**src/rtl/sfp_div_pkg.sv**
```systemverilog
// Shared types and constants for the SFP iterative divider.
package sfp_div_pkg;

  // Widest radix the step datapath supports (radix-4).
  localparam int SFP_DIV_MAX_RADIX_LOG2 = 2;

  typedef enum logic [1:0] {
    IDLE = 2'd0,
    CALC = 2'd1,
    DONE = 2'd2
  } sfp_div_state_e;

  // Number of iteration cycles for a given width and radix.
  function automatic int sfp_div_iters(input int width, input int radix_log2);
    return width / radix_log2;
  endfunction

endpackage

```
**src/rtl/sfp_div_step.sv**
```systemverilog
// One combinational iteration of the restoring divider: shift the next
// dividend bits into the partial remainder, subtract the largest multiple
// of the divisor that fits and shift that multiple into the quotient.
module sfp_div_step
  import sfp_div_pkg::*;
#(
  parameter int WIDTH      = 20,
  parameter int RADIX_LOG2 = 1
) (
  input  logic [WIDTH-1:0] acc,         // partial remainder, always < divisor
  input  logic [WIDTH-1:0] quo,         // dividend bits still to retire, quotient bits so far
  input  logic [WIDTH-1:0] divisor,
  input  logic [WIDTH+1:0] divisor_x3,  // 3*divisor, only consulted for radix-4
  output logic [WIDTH-1:0] acc_next,
  output logic [WIDTH-1:0] quo_next
);

  localparam int AW   = WIDTH + RADIX_LOG2;
  localparam int CW   = WIDTH + SFP_DIV_MAX_RADIX_LOG2;
  localparam int KMAX = (1 << RADIX_LOG2) - 1;

  logic [AW-1:0]         acc_shift;
  logic [CW-1:0]         acc_ext;
  logic [CW-1:0]         mult [KMAX+1];
  logic [KMAX:1]         fits;
  logic [RADIX_LOG2-1:0] k;

  // The accumulator is WIDTH+RADIX_LOG2 bits: remainder with new dividend bits appended.
  assign acc_shift = {acc, quo[WIDTH-1 -: RADIX_LOG2]};
  assign acc_ext   = CW'(acc_shift);
  assign mult[0]   = '0;

  // Candidate multiples k*divisor and whether each fits under the accumulator.
  for (genvar gi = 1; gi <= KMAX; gi++) begin : g_mult
    if (gi == 1) begin : g_x1
      assign mult[gi] = CW'(divisor);
    end else if (gi == 2) begin : g_x2
      assign mult[gi] = CW'({divisor, 1'b0});
    end else begin : g_x3
      assign mult[gi] = divisor_x3;
    end
    assign fits[gi] = (acc_ext >= mult[gi]);
  end

  // Fits is monotone in k, so the last hit is the largest usable digit.
  always_comb begin
    k = '0;
    for (int i = 1; i <= KMAX; i++) begin
      if (fits[i]) k = i[RADIX_LOG2-1:0];
    end
  end

  // The new remainder is below the divisor, so WIDTH bits hold it exactly.
  assign acc_next = WIDTH'(acc_ext - mult[k]);
  assign quo_next = {quo[WIDTH-RADIX_LOG2-1:0], k};

endmodule

```
**src/rtl/sfp_iter_div.sv**
```systemverilog
// Parametrised iterative integer divider (radix-2 or radix-4) with
// valid/ready handshakes, remainder output and divide-by-zero flag.
// Optional feature: define SFP_DIV_SIGNED_EN to honour in_signed
// (two's complement operands, truncation toward zero).
module sfp_iter_div
  import sfp_div_pkg::*;
#(
  parameter int WIDTH      = 20,
  parameter int RADIX_LOG2 = 1
) (
  input  logic             clk,
  input  logic             rst_n,
  input  logic             in_valid,
  output logic             in_ready,
  input  logic             in_signed,
  input  logic [WIDTH-1:0] a,
  input  logic [WIDTH-1:0] b,
  output logic             out_valid,
  input  logic             out_ready,
  output logic [WIDTH-1:0] quo,
  output logic [WIDTH-1:0] rem,
  output logic             dbz
);

  localparam int N    = sfp_div_iters(WIDTH, RADIX_LOG2);
  localparam int CNTW = (N > 1) ? $clog2(N) : 1;
  localparam logic [CNTW-1:0] LAST = CNTW'(N - 1);

  sfp_div_state_e   state_reg, state_next;
  logic [CNTW-1:0]  cnt_reg;
  logic [WIDTH-1:0] acc_reg;
  logic [WIDTH-1:0] work_reg;
  logic [WIDTH-1:0] div_reg;
  logic [WIDTH+1:0] div3_reg;
  logic [WIDTH-1:0] quo_reg, rem_reg;
  logic             dbz_reg;

  logic             accept;
  logic             b_zero;
  logic [WIDTH-1:0] a_mag, b_mag;
  logic [WIDTH+1:0] b_x3;
  logic [WIDTH-1:0] step_acc, step_quo;
  logic [WIDTH-1:0] quo_fin, rem_fin;

  assign accept = in_valid & in_ready;
  assign b_zero = (b == '0);
  assign quo    = quo_reg;
  assign rem    = rem_reg;
  assign dbz    = dbz_reg;

`ifdef SFP_DIV_SIGNED_EN
  logic neg_quo_reg, neg_rem_reg;
  logic a_neg, b_neg;

  // Signed operands are divided as magnitudes; signs are restored on the way out.
  always_comb begin
    a_neg = in_signed & a[WIDTH-1];
    b_neg = in_signed & b[WIDTH-1];
    a_mag = a_neg ? -a : a;
    b_mag = b_neg ? -b : b;
  end

  // Quotient takes sign(a)^sign(b), remainder takes sign(a); MIN/-1 wraps to MIN.
  always_comb begin
    quo_fin = neg_quo_reg ? -step_quo : step_quo;
    rem_fin = neg_rem_reg ? -step_acc : step_acc;
  end

  // Sign flags captured with the operands.
  always_ff @(posedge clk or negedge rst_n) begin
    if (!rst_n) begin
      neg_quo_reg <= 1'b0;
      neg_rem_reg <= 1'b0;
    end else if (accept) begin
      neg_quo_reg <= a_neg ^ b_neg;
      neg_rem_reg <= a_neg;
    end
  end
`else
  assign a_mag   = a;
  assign b_mag   = b;
  assign quo_fin = step_quo;
  assign rem_fin = step_acc;
`endif

  assign b_x3 = {2'b00, b_mag} + {1'b0, b_mag, 1'b0};

  sfp_div_step #(
    .WIDTH      (WIDTH),
    .RADIX_LOG2 (RADIX_LOG2)
  ) u_step (
    .acc        (acc_reg),
    .quo        (work_reg),
    .divisor    (div_reg),
    .divisor_x3 (div3_reg),
    .acc_next   (step_acc),
    .quo_next   (step_quo)
  );

  // Next state and handshake outputs; nothing is accepted while in reset.
  always_comb begin
    state_next = state_reg;
    in_ready   = 1'b0;
    out_valid  = 1'b0;
    case (state_reg)
      IDLE: begin
        in_ready = rst_n;
        if (in_valid && rst_n) state_next = b_zero ? DONE : CALC;
      end
      CALC: begin
        if (cnt_reg == LAST) state_next = DONE;
      end
      DONE: begin
        out_valid = 1'b1;
        if (out_ready) state_next = IDLE;
      end
      default: state_next = IDLE;
    endcase
  end

  // State register.
  always_ff @(posedge clk or negedge rst_n) begin
    if (!rst_n) state_reg <= IDLE;
    else        state_reg <= state_next;
  end

  // Operand load, iteration and result registers; results hold after drain.
  always_ff @(posedge clk or negedge rst_n) begin
    if (!rst_n) begin
      cnt_reg  <= '0;
      acc_reg  <= '0;
      work_reg <= '0;
      div_reg  <= '0;
      div3_reg <= '0;
      quo_reg  <= '0;
      rem_reg  <= '0;
      dbz_reg  <= 1'b0;
    end else if (accept) begin
      cnt_reg <= '0;
      if (b_zero) begin
        quo_reg <= '1;
        rem_reg <= a;
        dbz_reg <= 1'b1;
      end else begin
        dbz_reg  <= 1'b0;
        acc_reg  <= '0;
        work_reg <= a_mag;
        div_reg  <= b_mag;
        div3_reg <= b_x3;
      end
    end else if (state_reg == CALC) begin
      acc_reg  <= step_acc;
      work_reg <= step_quo;
      if (cnt_reg == LAST) begin
        quo_reg <= quo_fin;
        rem_reg <= rem_fin;
      end else begin
        cnt_reg <= cnt_reg + 1'b1;
      end
    end
  end

endmodule

```
**config.mk**
```make
export PLATFORM = ihp-sg13g2
export DESIGN_NAME = sfp_iter_div
export DESIGN_NICKNAME = d
export VERILOG_FILES = /design/src/rtl/sfp_div_pkg.sv /design/src/rtl/sfp_div_step.sv /design/src/rtl/sfp_iter_div.sv
export SDC_FILE = /design/constraint.sdc
export NUM_CORES = 1
export LEC_CHECK = 0
export ABC_CLOCK_PERIOD_IN_PS = 4200
export BUFFER_PORTS_ARGS = -buffer_cell sg13g2_buf_2
export CAP_MARGIN = 20
export CORE_ASPECT_RATIO = 1.75
export CORE_MARGIN = 22
export CORE_UTILIZATION = 45
export DETAILED_ROUTE_END_ITERATION = 10
export PLACE_DENSITY = 0.66
export SYNTH_ARGS = -nofsm -noshare
export SYNTH_HDL_FRONTEND = slang
export SYNTH_SLANG_ARGS = --single-unit
```
**constraint.sdc**
```tcl
create_clock -name clk -period 4.2 [get_ports clk]
set_clock_uncertainty 0.1 [all_clocks]
set_input_delay 0.84 -clock clk [delete_from_list [all_inputs] [get_ports clk]]
set_output_delay 0.84 -clock clk [all_outputs]
set_load 0.05 [all_outputs]
```
### Word level (Yosys, flattened, before mapping)

Index checks and enable logic that the tools add are counted.

| storage, ports and cells | value |
|---|---|
| flip-flop bits (word level) | 108 |
| bits in latches | 0 |
| memories | 0 |
| ROM bits | 0 |
| input bits | 45 |
| memory bits (writable) | 0 |
| word-level logic and storage cells | 63 |
| output and inout bits | 43 |

| operators by class | value |
|---|---|
| bitwise logic cells | 3 |
| multiplexer cells | 29 |
| reduce and logical (&&, ||, !) cells | 10 |
| multiply operators | 0 |
| equal/unequal tests | 9 |
| shift operators | 0 |
| order comparisons | 2 |
| divide/modulo/power cells | 0 |
| add/sub/neg operators | 2 |

Operator list:

| operator | count |
|---|---|
| 20-bit two-way mux | 17 |
| 21-bit by 20-bit >= comparator with 1-bit output | 1 |
| 20-bit logical NOT | 1 |
| 20-bit subtractor | 1 |
| 5-bit two-way mux | 3 |
| 2-bit != test, second input constant | 5 |
| 2-bit two-way mux | 4 |
| 2-bit one-hot mux with 3 select lines | 1 |
| 2-bit AND reduction | 3 |
| 3-bit AND reduction | 2 |
| 5-bit by 1-bit adder with 5-bit output, second input constant | 1 |
| 5-bit equality test, second input constant | 1 |
| 1-bit two-way mux | 4 |
| 2-bit nonzero test | 2 |
| 2-bit by 1-bit equality test with 1-bit output, second input constant | 1 |
| 2-bit equality test, second input constant | 1 |
| 2-bit >= comparator, second input constant | 1 |
| 2-bit logical NOT | 1 |
| 2-bit by 1-bit != test with 1-bit output, second input constant | 1 |
| 1-bit NOT with 2-bit output | 1 |
| 1-bit bitwise AND | 1 |
| 1-bit logical AND | 1 |
| 1-bit NOT | 1 |

### Logic depth before layout (Yosys ltp)

Gate-level depths: netlist of run 1.

| depth | value |
|---|---|
| depth after elaboration | 10 |
| depth in mapped cells | 15 |
| gate-level depth less buffers | 12 |

### Modules after synthesis

From an unflattened synthesis of run 1, not the netlist that was laid out.

| unflattened totals | value |
|---|---|
| cells, all modules | 989 |
| area, all modules | 14,577.6 µm² |

By module, submodules not included:

| module | seq. area each (µm²) | times used | cells an instance | area each (µm²) |
|---|---|---|---|---|
| sfp_iter_div | 6,319.6 | 1 | 665 | 11,424.3 |
| sfp_div_step | 0.0 | 1 | 324 | 3,153.3 |

### Worst setup path after synthesis of run 1

OpenSTA, ideal clock, no wires.

| path | value |
|---|---|
| path type | input -> register |
| start point | input port rst_n |
| end point | register acc_reg[9] |
| required time | 3,977 ps |
| setup slack | 1,534 ps |
| setup time | 123 ps |
| cell stages on the path | 10 |
| buffers on the path | 4 |
| arrival | 2,443 ps |
| cell sequence | inv_1 nor3_1 and2_1 buf_1 nand2b_1 buf_1 nand2_1 buf_8 buf_1 mux2_2 |

| on the way | value |
|---|---|
| cells in the longest elaborated chain, start to end | 4 |
| elaborated cells between the ends (all ways) | 6 |
| classes of those cells | 1 x eq/ne; 2 x mux; 1 x bitwise; 2 x reduce/logical |

RTL lines:

| element | line | source |
|---|---|---|
| from (decl) | sfp_iter_div.sv:12 | `input logic rst_n,` |
| 1-bit two-way mux (*) | sfp_iter_div.sv:105 | `case (state_reg)` |
| net in_ready | sfp_iter_div.sv:14 | `output logic in_ready,` |
| 1-bit bitwise AND (*) | sfp_iter_div.sv:45 | `assign accept = in_valid & in_ready;` |
| 2-bit != test (no source line) / 2-bit nonzero test (equally long branches) | -- |  |
| 2-bit AND reduction (no source line) | -- |  |
| to (signal assigned) | sfp_iter_div.sv:152 | `acc_reg <= step_acc;` |
| to (decl) | sfp_iter_div.sv:31 | `logic [WIDTH-1:0] acc_reg;` |

Mark *: on every way through the listed nets, which the timed path passes. The rest lies on a longest branch.
A chain may end at the register's enable or synchronous reset.

### Worst setup path in the final report of run 1

| path | value |
|---|---|
| start point | input port b[17] |
| end point | register work_reg[9] |

| on the way | value |
|---|---|
| cells in the longest elaborated chain, start to end | 3 |

RTL lines:

| element | line | source |
|---|---|---|
| from (decl) | sfp_iter_div.sv:17 | `input logic [WIDTH-1:0] b,` |
| 20-bit logical NOT | sfp_iter_div.sv:46 | `assign b_zero = (b == '0);` |
| 2-bit != test (no source line) | -- |  |
| 2-bit AND reduction (no source line) | -- |  |
| to (signal assigned) | sfp_iter_div.sv:147 | `work_reg <= a_mag;` |
| to (signal assigned) | sfp_iter_div.sv:153 | `work_reg <= step_quo;` |
| to (decl) | sfp_iter_div.sv:32 | `logic [WIDTH-1:0] work_reg;` |

No other way between the ends.

==> results of run 1 <==
[cell usage in the layout (no fill, tap or decap), drive strengths merged]
master | netlist | layout
a21o | 8 | 8
a221oi | 13 | 13
inv | 70 | 74
nor2b | 22 | 22
nand3b | 4 | 4
nand2b | 25 | 25
nor3 | 14 | 14
a21oi | 40 | 40
nand3 | 16 | 16
o21ai | 102 | 102
xnor2 | 27 | 27
xor2 | 12 | 12
nor2 | 60 | 60
and2 | 20 | 20
dfrbpq | 108 | 108
a22oi | 31 | 31
nor4 | 12 | 12
nand4 | 8 | 8
mux2 | 29 | 29
or2 | 4 | 4
and4 | 1 | 1
or4 | 4 | 4
nand2 | 107 | 107
and3 | 7 | 7
buf | 61 | 163
[worst max path at each step]
stage | cells after the start | slack [ns] | endpoint | start
2_1_floorplan | 10 | 1.53 | acc_reg[9] | rst_n
3_3_place_gp | 10 | 1.26 | work_reg[8] | b[17]
3_5_place_dp | 10 | 1.24 | work_reg[9] | b[17]
4_1_cts | 14 | 1.52 | rem[16] | div_reg[13]
5_1_grt | 13 | 1.28 | rem[16] | div_reg[3]
6_report | 10 | 1.54 | work_reg[9] | b[17]
[routing by layer]
layer / share of wire [%] / vias up / track usage [%]
Metal1: - / 2996 / -
Metal4: 4.5 / 0 / 0.133
Metal5: 0 / - / 0
Metal2: 54 / 2653 / 21.0
Metal3: 41 / 155 / 11.3
[cell families after synthesis]
group | count (synthesis) | share of synthesized area, %
AND/OR/NAND/NOR | 304 | 21.6
AO/OA/AOI/OAI | 194 | 15.9
buffers and inverters | 131 | 9.66
flip-flops | 108 | 43.8
XOR/XNOR | 39 | 4.69
multiplexers | 29 | 4.37
[worst max-delay path: stages]
cell and delay (ns):
buf_2 0.08, nor4_1 0.25, nand3_1 0.27, nor2_1 0.20
nand2b_1 0.16, nand2_1 0.23, buf_1 0.24, buf_1 0.17
buf_1 0.17, o21ai_1 0.10
[cell type report]
class,count,area [um2],share of cell area (%)
multi-input combinational,566,5620,42.3
clock inverter,4,21.8,0.164
sequential,108,5290,39.8
timing repair buffer,146,1220,9.16
inverter,70,385,2.90
clock buffer,17,749,5.64
[where the power goes]
part	switching (mW)	internal, mW
combinational	1.74	1.07
clock	0.305	0.573
sequential	0.250	2.05
total	2.30	3.69
[stage by stage]
stage,hold WS (ns),power [mW],instances
floorplan,0.180,4.60,805
global placement,0.173,5.07,890
detailed placement,0.177,5.09,890
CTS,0.186,6.00,911
global route,0.198,6.37,911
finish,0.182,5.99,911
==> flow_summary.json, run 1 <==
{
  "cp.required_ns": 4.26,
  "portBuffers": 86,
  "cts.sinks": 108,
  "ys.flop_type": "dfrbpq_1",
  "vias_per_cell": 6.37,
  "netlist_instances": 805,
  "grt_pass1_wl_um": 39100,
  "drtPass1Iterations": 4,
  "fin_crit_ns": 2.66,
  "num_antenna_cells": 0,
  "cp_max_fo": 8,
  "synth_area_per_cell_um2": 15.0,
  "design.core.area_um2": 26600,
  "routed-wl-metal4_um": 1140,
  "finalCritPeriodShare_pct": 63.3,
  "regToRegStartpoint": "div_reg[13]",
  "nFillCells": 1558,
  "area_growth_pct": 9.99,
  "setup-violations-final": 0,
  "synth_seq_cells": 108,
  "postCtsHoldBufs": 0,
  "synth.distinct_cells": 37,
  "cap_violations": 0,
  "yosysMostFrequentCell": "dfrbpq_1",
  "yosysSeqAreaShare_pct": 43.8,
  "nNetsFinal": 954,
  "violations": "fanout limit",
  "fp.dieH_um": 261,
  "first_global_vias": 5774,
  "final_cell_area_um2": 13300,
  "wirelength_metal2_um": 13700,
  "final_util_pct": 50.0,
  "grt_overflow": 0,
  "cts_setup_buffers": 0,
  "ios": 88,
  "wl_per_cell_um": 27.6,
  "drc": 0,
  "hold_end": "rem[1]",
  "die-width_um": 168,
  "max_slew.worst_pin.slew_ns": 0.393,
  "tritoncts": "done",
  "ant_nets": 0,
  "row_count": 57,
  "clockBufferDepth": 2,
  "p_leak_nw": 901,
  "drive_above_1_share_pct": 12.6,
  "clockRootBuffer": "buf_8",
  "synth_area_leader_cell": "dfrbpq_1",
  "arrival_ns": 2.72,
  "antenna_found_initial": 0,
  "netlist_top_cells_area": "dfrbpq_1, o21ai_1, nand2_1, mux2_1, nor2_1",
  "fmax_ghz": 0.376,
  "drt_iter0_markers": 313,
  "endpoint_kind": "flop",
  "cts_resized": 0,
  "wl_um": 25200,
  "dieArea_um2": 43800,
  "hold_violations": 0,
  "cp-start-kind": "input pin",
  "setup_tns_ns": 0,
  "clkLatencyLatePin_ns": 0.30,
  "powerDensity_nw_per_um2": 451,
  "numCtsBuffers": 17,
  "fanout_violations": 1,
  "via_count": 5804,
  "r2r_cells": 14,
  "drv_slew": 0,
  "yosysWarnings": 1,
  "grt_max_degree": 17,
  "relSlewSlack_pct": 84.3,
  "rrSetupSlack_ns": 1.55,
  "cts.clk_slew.worst_paths_ns": 0.03,
  "min-delay-start": "rem[1]",
  "grt_use_total_pct": 7.83,
  "r2r-end": "rem[16]",
  "synth_fp_nets": 850,
  "path_class": "in -> reg",
  "dpl_worst_slack_ns": 1.24,
  "metal3_length_um": 10400,
  "tap_cells": 0,
  "ys_top_cells_by_count": "dfrbpq_1, nand2_1, o21ai_1",
  "placed_cell_area_um2": 12500,
  "syn-cell-area_um2": 12100,
  "hold_path_class": "reg -> reg",
  "rsz0062_at_grt": "false",
  "ir_drop_v": 0.00691,
  "synth_top_area_share_pct": 43.8,
  "holdPathStages": 2,
  "place_congestion": 0.536,
  "setup_ws_ns": 1.54,
  "initial_core_util_pct": 45.4,
  "htree_levels": 4,
  "dp_hpwl_um": 20100,
  "status": "finished with violations"
}
Power figures use the tool's default switching activity.
==> inputs of run 2 (changes only) <==
--- a/config.mk
+++ b/config.mk
@@ -5,14 +5,14 @@
 export SDC_FILE = /design/constraint.sdc
 export NUM_CORES = 1
 export LEC_CHECK = 0
-export ABC_CLOCK_PERIOD_IN_PS = 4200
+export ABC_CLOCK_PERIOD_IN_PS = 2300
 export BUFFER_PORTS_ARGS = -buffer_cell sg13g2_buf_2
 export CAP_MARGIN = 20
 export CORE_ASPECT_RATIO = 1.75
 export CORE_MARGIN = 22
 export CORE_UTILIZATION = 45
 export DETAILED_ROUTE_END_ITERATION = 10
-export PLACE_DENSITY = 0.66
+export PLACE_DENSITY = 0.69
 export SYNTH_ARGS = -nofsm -noshare
 export SYNTH_HDL_FRONTEND = slang
 export SYNTH_SLANG_ARGS = --single-unit
==> constraint.sdc (replaced) <==
create_clock -name clk -period 2.3 [get_ports clk]
set_clock_uncertainty 0.1 [all_clocks]
set_input_delay 0.46 -clock clk [delete_from_list [all_inputs] [get_ports clk]]
set_output_delay 0.46 -clock clk [all_outputs]
set_load 0.05 [all_outputs]
==> flow_summary.json, run 2 (synthesized netlist as in run 1, its figures left out) <==
{
  "status": "finished with violations",
  "violations": "fanout limit, setup timing",
  "hold_slack_ns": 0.179,
  "vias_per_cell": 6.17,
  "fin_crit_ns": 2.38,
  "endpoint_kind": "flop",
  "cp-start-kind": "flop",
  "initial_core_util_pct": 45.4,
  "dp_hpwl_um": 22200,
  "via_count": 6499,
  "clockRootBuffer": "buf_8",
  "nNetsFinal": 1097,
  "dieArea_um2": 43800,
  "grt_max_degree": 17,
  "grt_overflow": 0,
  "drv_slew": 0,
  "portBuffers": 86,
  "drt_iter0_markers": 493,
  "metal3_length_um": 10500,
  "ios": 88,
  "finalCritPeriodShare_pct": 103,
  "grt_pass1_wl_um": 42700,
  "wl_um": 28000,
  "grt_use_total_pct": 8.56,
  "cp.required_ns": 2.37,
  "setup_ws_ns": -0.0783,
  "fanout_violations": 1,
  "htree_levels": 4,
  "max_slew.worst_pin.slew_ns": 0.360,
  "fmax_ghz": 0.420,
  "cp_cell_sequence": "buf_2, nand2b_1, a21oi_2, o21ai_1, a22oi_1, buf_4, buf_1, o21ai_1, buf_1, a21o_1, a21oi_1, a221oi_1, buf_2, buf_2, buf_8, nand2_2, and3_1, buf_1, nor3_2, o21ai_1",
  "drive_above_1_share_pct": 18.8,
  "top_layer": "Metal5",
  "final_cell_mix": "buf_1, buf_2, o21ai_1, nand2_1, dfrbpq_1",
  "cts.sinks": 108,
  "num_antenna_cells": 0,
  "cap_violations": 0,
  "clkLatencyLatePin_ns": 0.30,
  "relSlewSlack_pct": 85.6,
  "cp_slowest_cell": "dfrbpq_2",
  "arrival_ns": 2.45,
  "max_stage_delay_ns": 0.20,
  "tap_cells": 0,
  "wl_per_cell_um": 26.6,
  "drtPass1Iterations": 6,
  "path_class": "reg -> reg",
  "hold_violations": 0,
  "postCtsHoldBufs": 0,
  "setup-violations-final": 6,
  "area_growth_pct": 21.6,
  "ant_nets": 0,
  "first_global_vias": 6196,
  "routed-wl-metal4_um": 2100,
  "numCtsBuffers": 17,
  "antenna_found_initial": 0,
  "tritoncts": "done",
  "clockBufferDepth": 2,
  "fp.dieH_um": 261,
  "place_congestion": 0.533,
  "wirelength_metal2_um": 15400,
  "cts.clk_slew.worst_paths_ns": 0.03,
  "row_count": 57,
  "design.core.area_um2": 26600,
  "rrSetupSlack_ns": -0.08,
  "layout_commonest_cell": "buf_1",
  "die-width_um": 168,
  "rsz0062_at_grt": "true",
  "cp_max_fo": 5,
  "hold_path_class": "reg -> reg",
  "drc": 0
}
[run 2: cell count changes in the layout (fill, tap and decap cells not counted), sizes merged]
cell,before,now
buf,163,306
[run 2: metal layers]
| metal | GRT usage, % | vias to the layer above |
|---|---|---|
| Metal1 | - | 3294 |
| Metal3 | 11.2 | 269 |
| Metal5 | 0 | - |
| Metal4 | 0.799 | 2 |
| Metal2 | 23.8 | 2934 |
[run 2: metrics by stage]
stage | TNS (ns) | util, % | area, um2 | setup slack, ns | cells
2_1_floorplan | 0 | - | 12100 | 0.0139 | 805
3_3_place_gp | -0.102 | 50.4 | 13400 | -0.0296 | 994
3_5_place_dp | -0.261 | 50.4 | 13400 | -0.0519 | 994
4_1_cts | -0.00113 | 53.9 | 14300 | -0.00113 | 1033
5_1_grt | -1.86 | 55.3 | 14700 | -0.235 | 1054
6_report | -0.273 | 55.3 | 14700 | -0.0783 | 1054
[run 2: worst max-delay path: cells and delay by family (launching register included)]
family / cells / cell delay [ns]
AOI/OAI and AO/OA: 8 / 0.84
buffers and inverters: 8 / 0.76
and+or+nand+nor: 4 / 0.36
DFF: 1 / 0.20
[run 2: worst paths after layout]
path,from,endpoint,depth (start not counted)
max,div_reg[5],rem[17],20
min,rem[2],rem[2],2
max reg2reg,div_reg[5],rem[17],20
min reg2reg,rem[2],rem[2],2
max in group asynchronous,rst_n,rem[1],6
min in group asynchronous,rst_n,rem[16],1
[run 2: layout make-up]
| class | count | area [um2] |
|---|---|---|
| clock inverters | 4 | 21.8 |
| clock buffers | 17 | 749 |
| inverters | 70 | 386 |
| multi-input cells | 566 | 5770 |
| fillers | 1511 | 11900 |
| flip-flops and latches | 108 | 5310 |
| repair buffers | 289 | 2450 |
[run 2: what timing repair did]
action                     CTS  global route
setup buffers               18            22
pin swaps                    9            33
setup endpoints to repair   11            26
resized for setup            6            56
Power of run 2 is not shown: default switching activity piles up to over one toggle a cycle in this logic, so the estimate is an artifact.
==> inputs of run 3 (changes only) <==
--- a/config.mk
+++ b/config.mk
@@ -16,3 +16,4 @@
 export SYNTH_ARGS = -nofsm -noshare
 export SYNTH_HDL_FRONTEND = slang
 export SYNTH_SLANG_ARGS = --single-unit
+export TNS_END_PERCENT = 20
==> flow_summary.json, run 3 (synthesized netlist as in run 1, its figures left out) <==
{
  "arrival_ns": 2.44,
  "setup-violations-final": 8,
  "status": "finished with violations",
  "place_congestion": 0.533,
  "cp_max_fo": 4,
  "max_slew.worst_pin.slew_ns": 0.358,
  "cts.sinks": 108,
  "grt_use_total_pct": 8.55,
  "vias_per_cell": 6.18,
  "path_class": "reg -> reg",
  "fmax_ghz": 0.424,
  "wl_um": 28000,
  "fp.dieH_um": 261,
  "antenna_found_initial": 0,
  "via_count": 6511,
  "tritoncts": "done",
  "cts.clk_slew.worst_paths_ns": 0.03,
  "drt_iter0_markers": 471,
  "htree_levels": 4,
  "numCtsBuffers": 17,
  "nNetsFinal": 1096,
  "setup_tns_ns": -0.194,
  "area_growth_pct": 20.8,
  "grt_overflow": 0,
  "initial_core_util_pct": 45.4,
  "drtPass1Iterations": 5,
  "postCtsHoldBufs": 0,
  "layout_commonest_cell": "buf_1",
  "tap_cells": 0,
  "portBuffers": 86,
  "finalCritPeriodShare_pct": 102,
  "grt_max_degree": 17,
  "final_cell_mix": "buf_1, buf_2, nand2_1, o21ai_1, dfrbpq_1",
  "cp-start-kind": "flop",
  "dp_hpwl_um": 22200,
  "endpoint_kind": "flop",
  "hold_violations": 0,
  "final_util_pct": 54.9,
  "setup_ws_ns": -0.0565,
  "drc": 0,
  "clockRootBuffer": "buf_8",
  "drive_above_1_share_pct": 17.5,
  "violations": "fanout limit, setup timing",
  "hold_path_class": "reg -> reg",
  "fanout_violations": 1,
  "drv_slew": 0,
  "cp.required_ns": 2.38,
  "clockBufferDepth": 2,
  "grt_pass1_wl_um": 42600,
  "ios": 88,
  "clkLatencyLatePin_ns": 0.30,
  "rsz0062_at_grt": "true",
  "relSlewSlack_pct": 85.7,
  "design.core.area_um2": 26600,
  "dieArea_um2": 43800,
  "die-width_um": 168,
  "cap_violations": 0,
  "num_antenna_cells": 0,
  "row_count": 57,
  "ant_nets": 0,
  "wl_per_cell_um": 26.6,
  "fin_crit_ns": 2.36,
  "first_global_vias": 6190
}
run 3: routing by layer:
| metal | vias to the layer above | GRT usage (%) | routed length (um) |
|---|---|---|---|
| Metal4 | 5 | 0.799 | 1950 |
| Metal3 | 281 | 11.2 | 10500 |
| Metal1 | 3291 | - | - |
| Metal5 | - | 0 | 24 |
| Metal2 | 2934 | 23.8 | 15600 |
run 3: critical path: stages (launching register included):
cell and delay, ns:
dfrbpq_2 0.19, buf_1 0.08, nand2b_2 0.13, o21ai_1 0.16, buf_2 0.13, buf_1 0.07
buf_1 0.08, buf_1 0.07, buf_1 0.07, buf_1 0.06, buf_1 0.07, buf_1 0.06
buf_1 0.07, buf_1 0.07, buf_1 0.07, buf_1 0.07, buf_1 0.06, buf_1 0.06
buf_1 0.06, a221oi_1 0.07, and3_2 0.14, or4_1 0.19, and3_1 0.10
run 3: stage by stage:
stage	hold WS (ns)	instance area [um2]	instances	setup WS [ns]
floorplan	0.180	12100	805	0.0139
global placement	0.174	13400	994	-0.0296
detailed placement	0.177	13400	994	-0.0519
CTS	0.186	14300	1031	-0.0177
global route	0.199	14600	1053	-0.252
finish	0.179	14600	1053	-0.0565
run 3: cell type report:
| cell class | instances | area [um2] |
|---|---|---|
| multi-input cells | 566 | 5720 |
| clock inverters | 4 | 21.8 |
| repair buffers | 288 | 2420 |
| flip-flops and latches | 108 | 5310 |
| clock buffers | 17 | 749 |
| inverters | 70 | 386 |
| fillers | 1511 | 12000 |
run 3: final timing paths:
| kind | slack, ns | cells after the start | start | end |
|---|---|---|---|---|
| setup / recovery | -0.06 | 22 | div_reg[13] | rem[16] |
| hold / removal | 0.18 | 2 | rem[2] | rem[2] |
| setup reg to reg | -0.06 | 22 | div_reg[13] | rem[16] |
| hold reg to reg | 0.18 | 2 | rem[2] | rem[2] |
| max in group asynchronous | 0.55 | 6 | rst_n | rem[5] |
| min in group asynchronous | 0.29 | 1 | rst_n | rem[16] |
run 3: what timing repair did:
| item | in CTS | in global routing |
|---|---|---|
| pin swaps | 8 | 36 |
| endpoints found under the setup margin | 11 | 26 |
| setup buffers | 16 | 22 |
| resized for setup | 5 | 43 |
Power of run 3 is left out for the same reason.
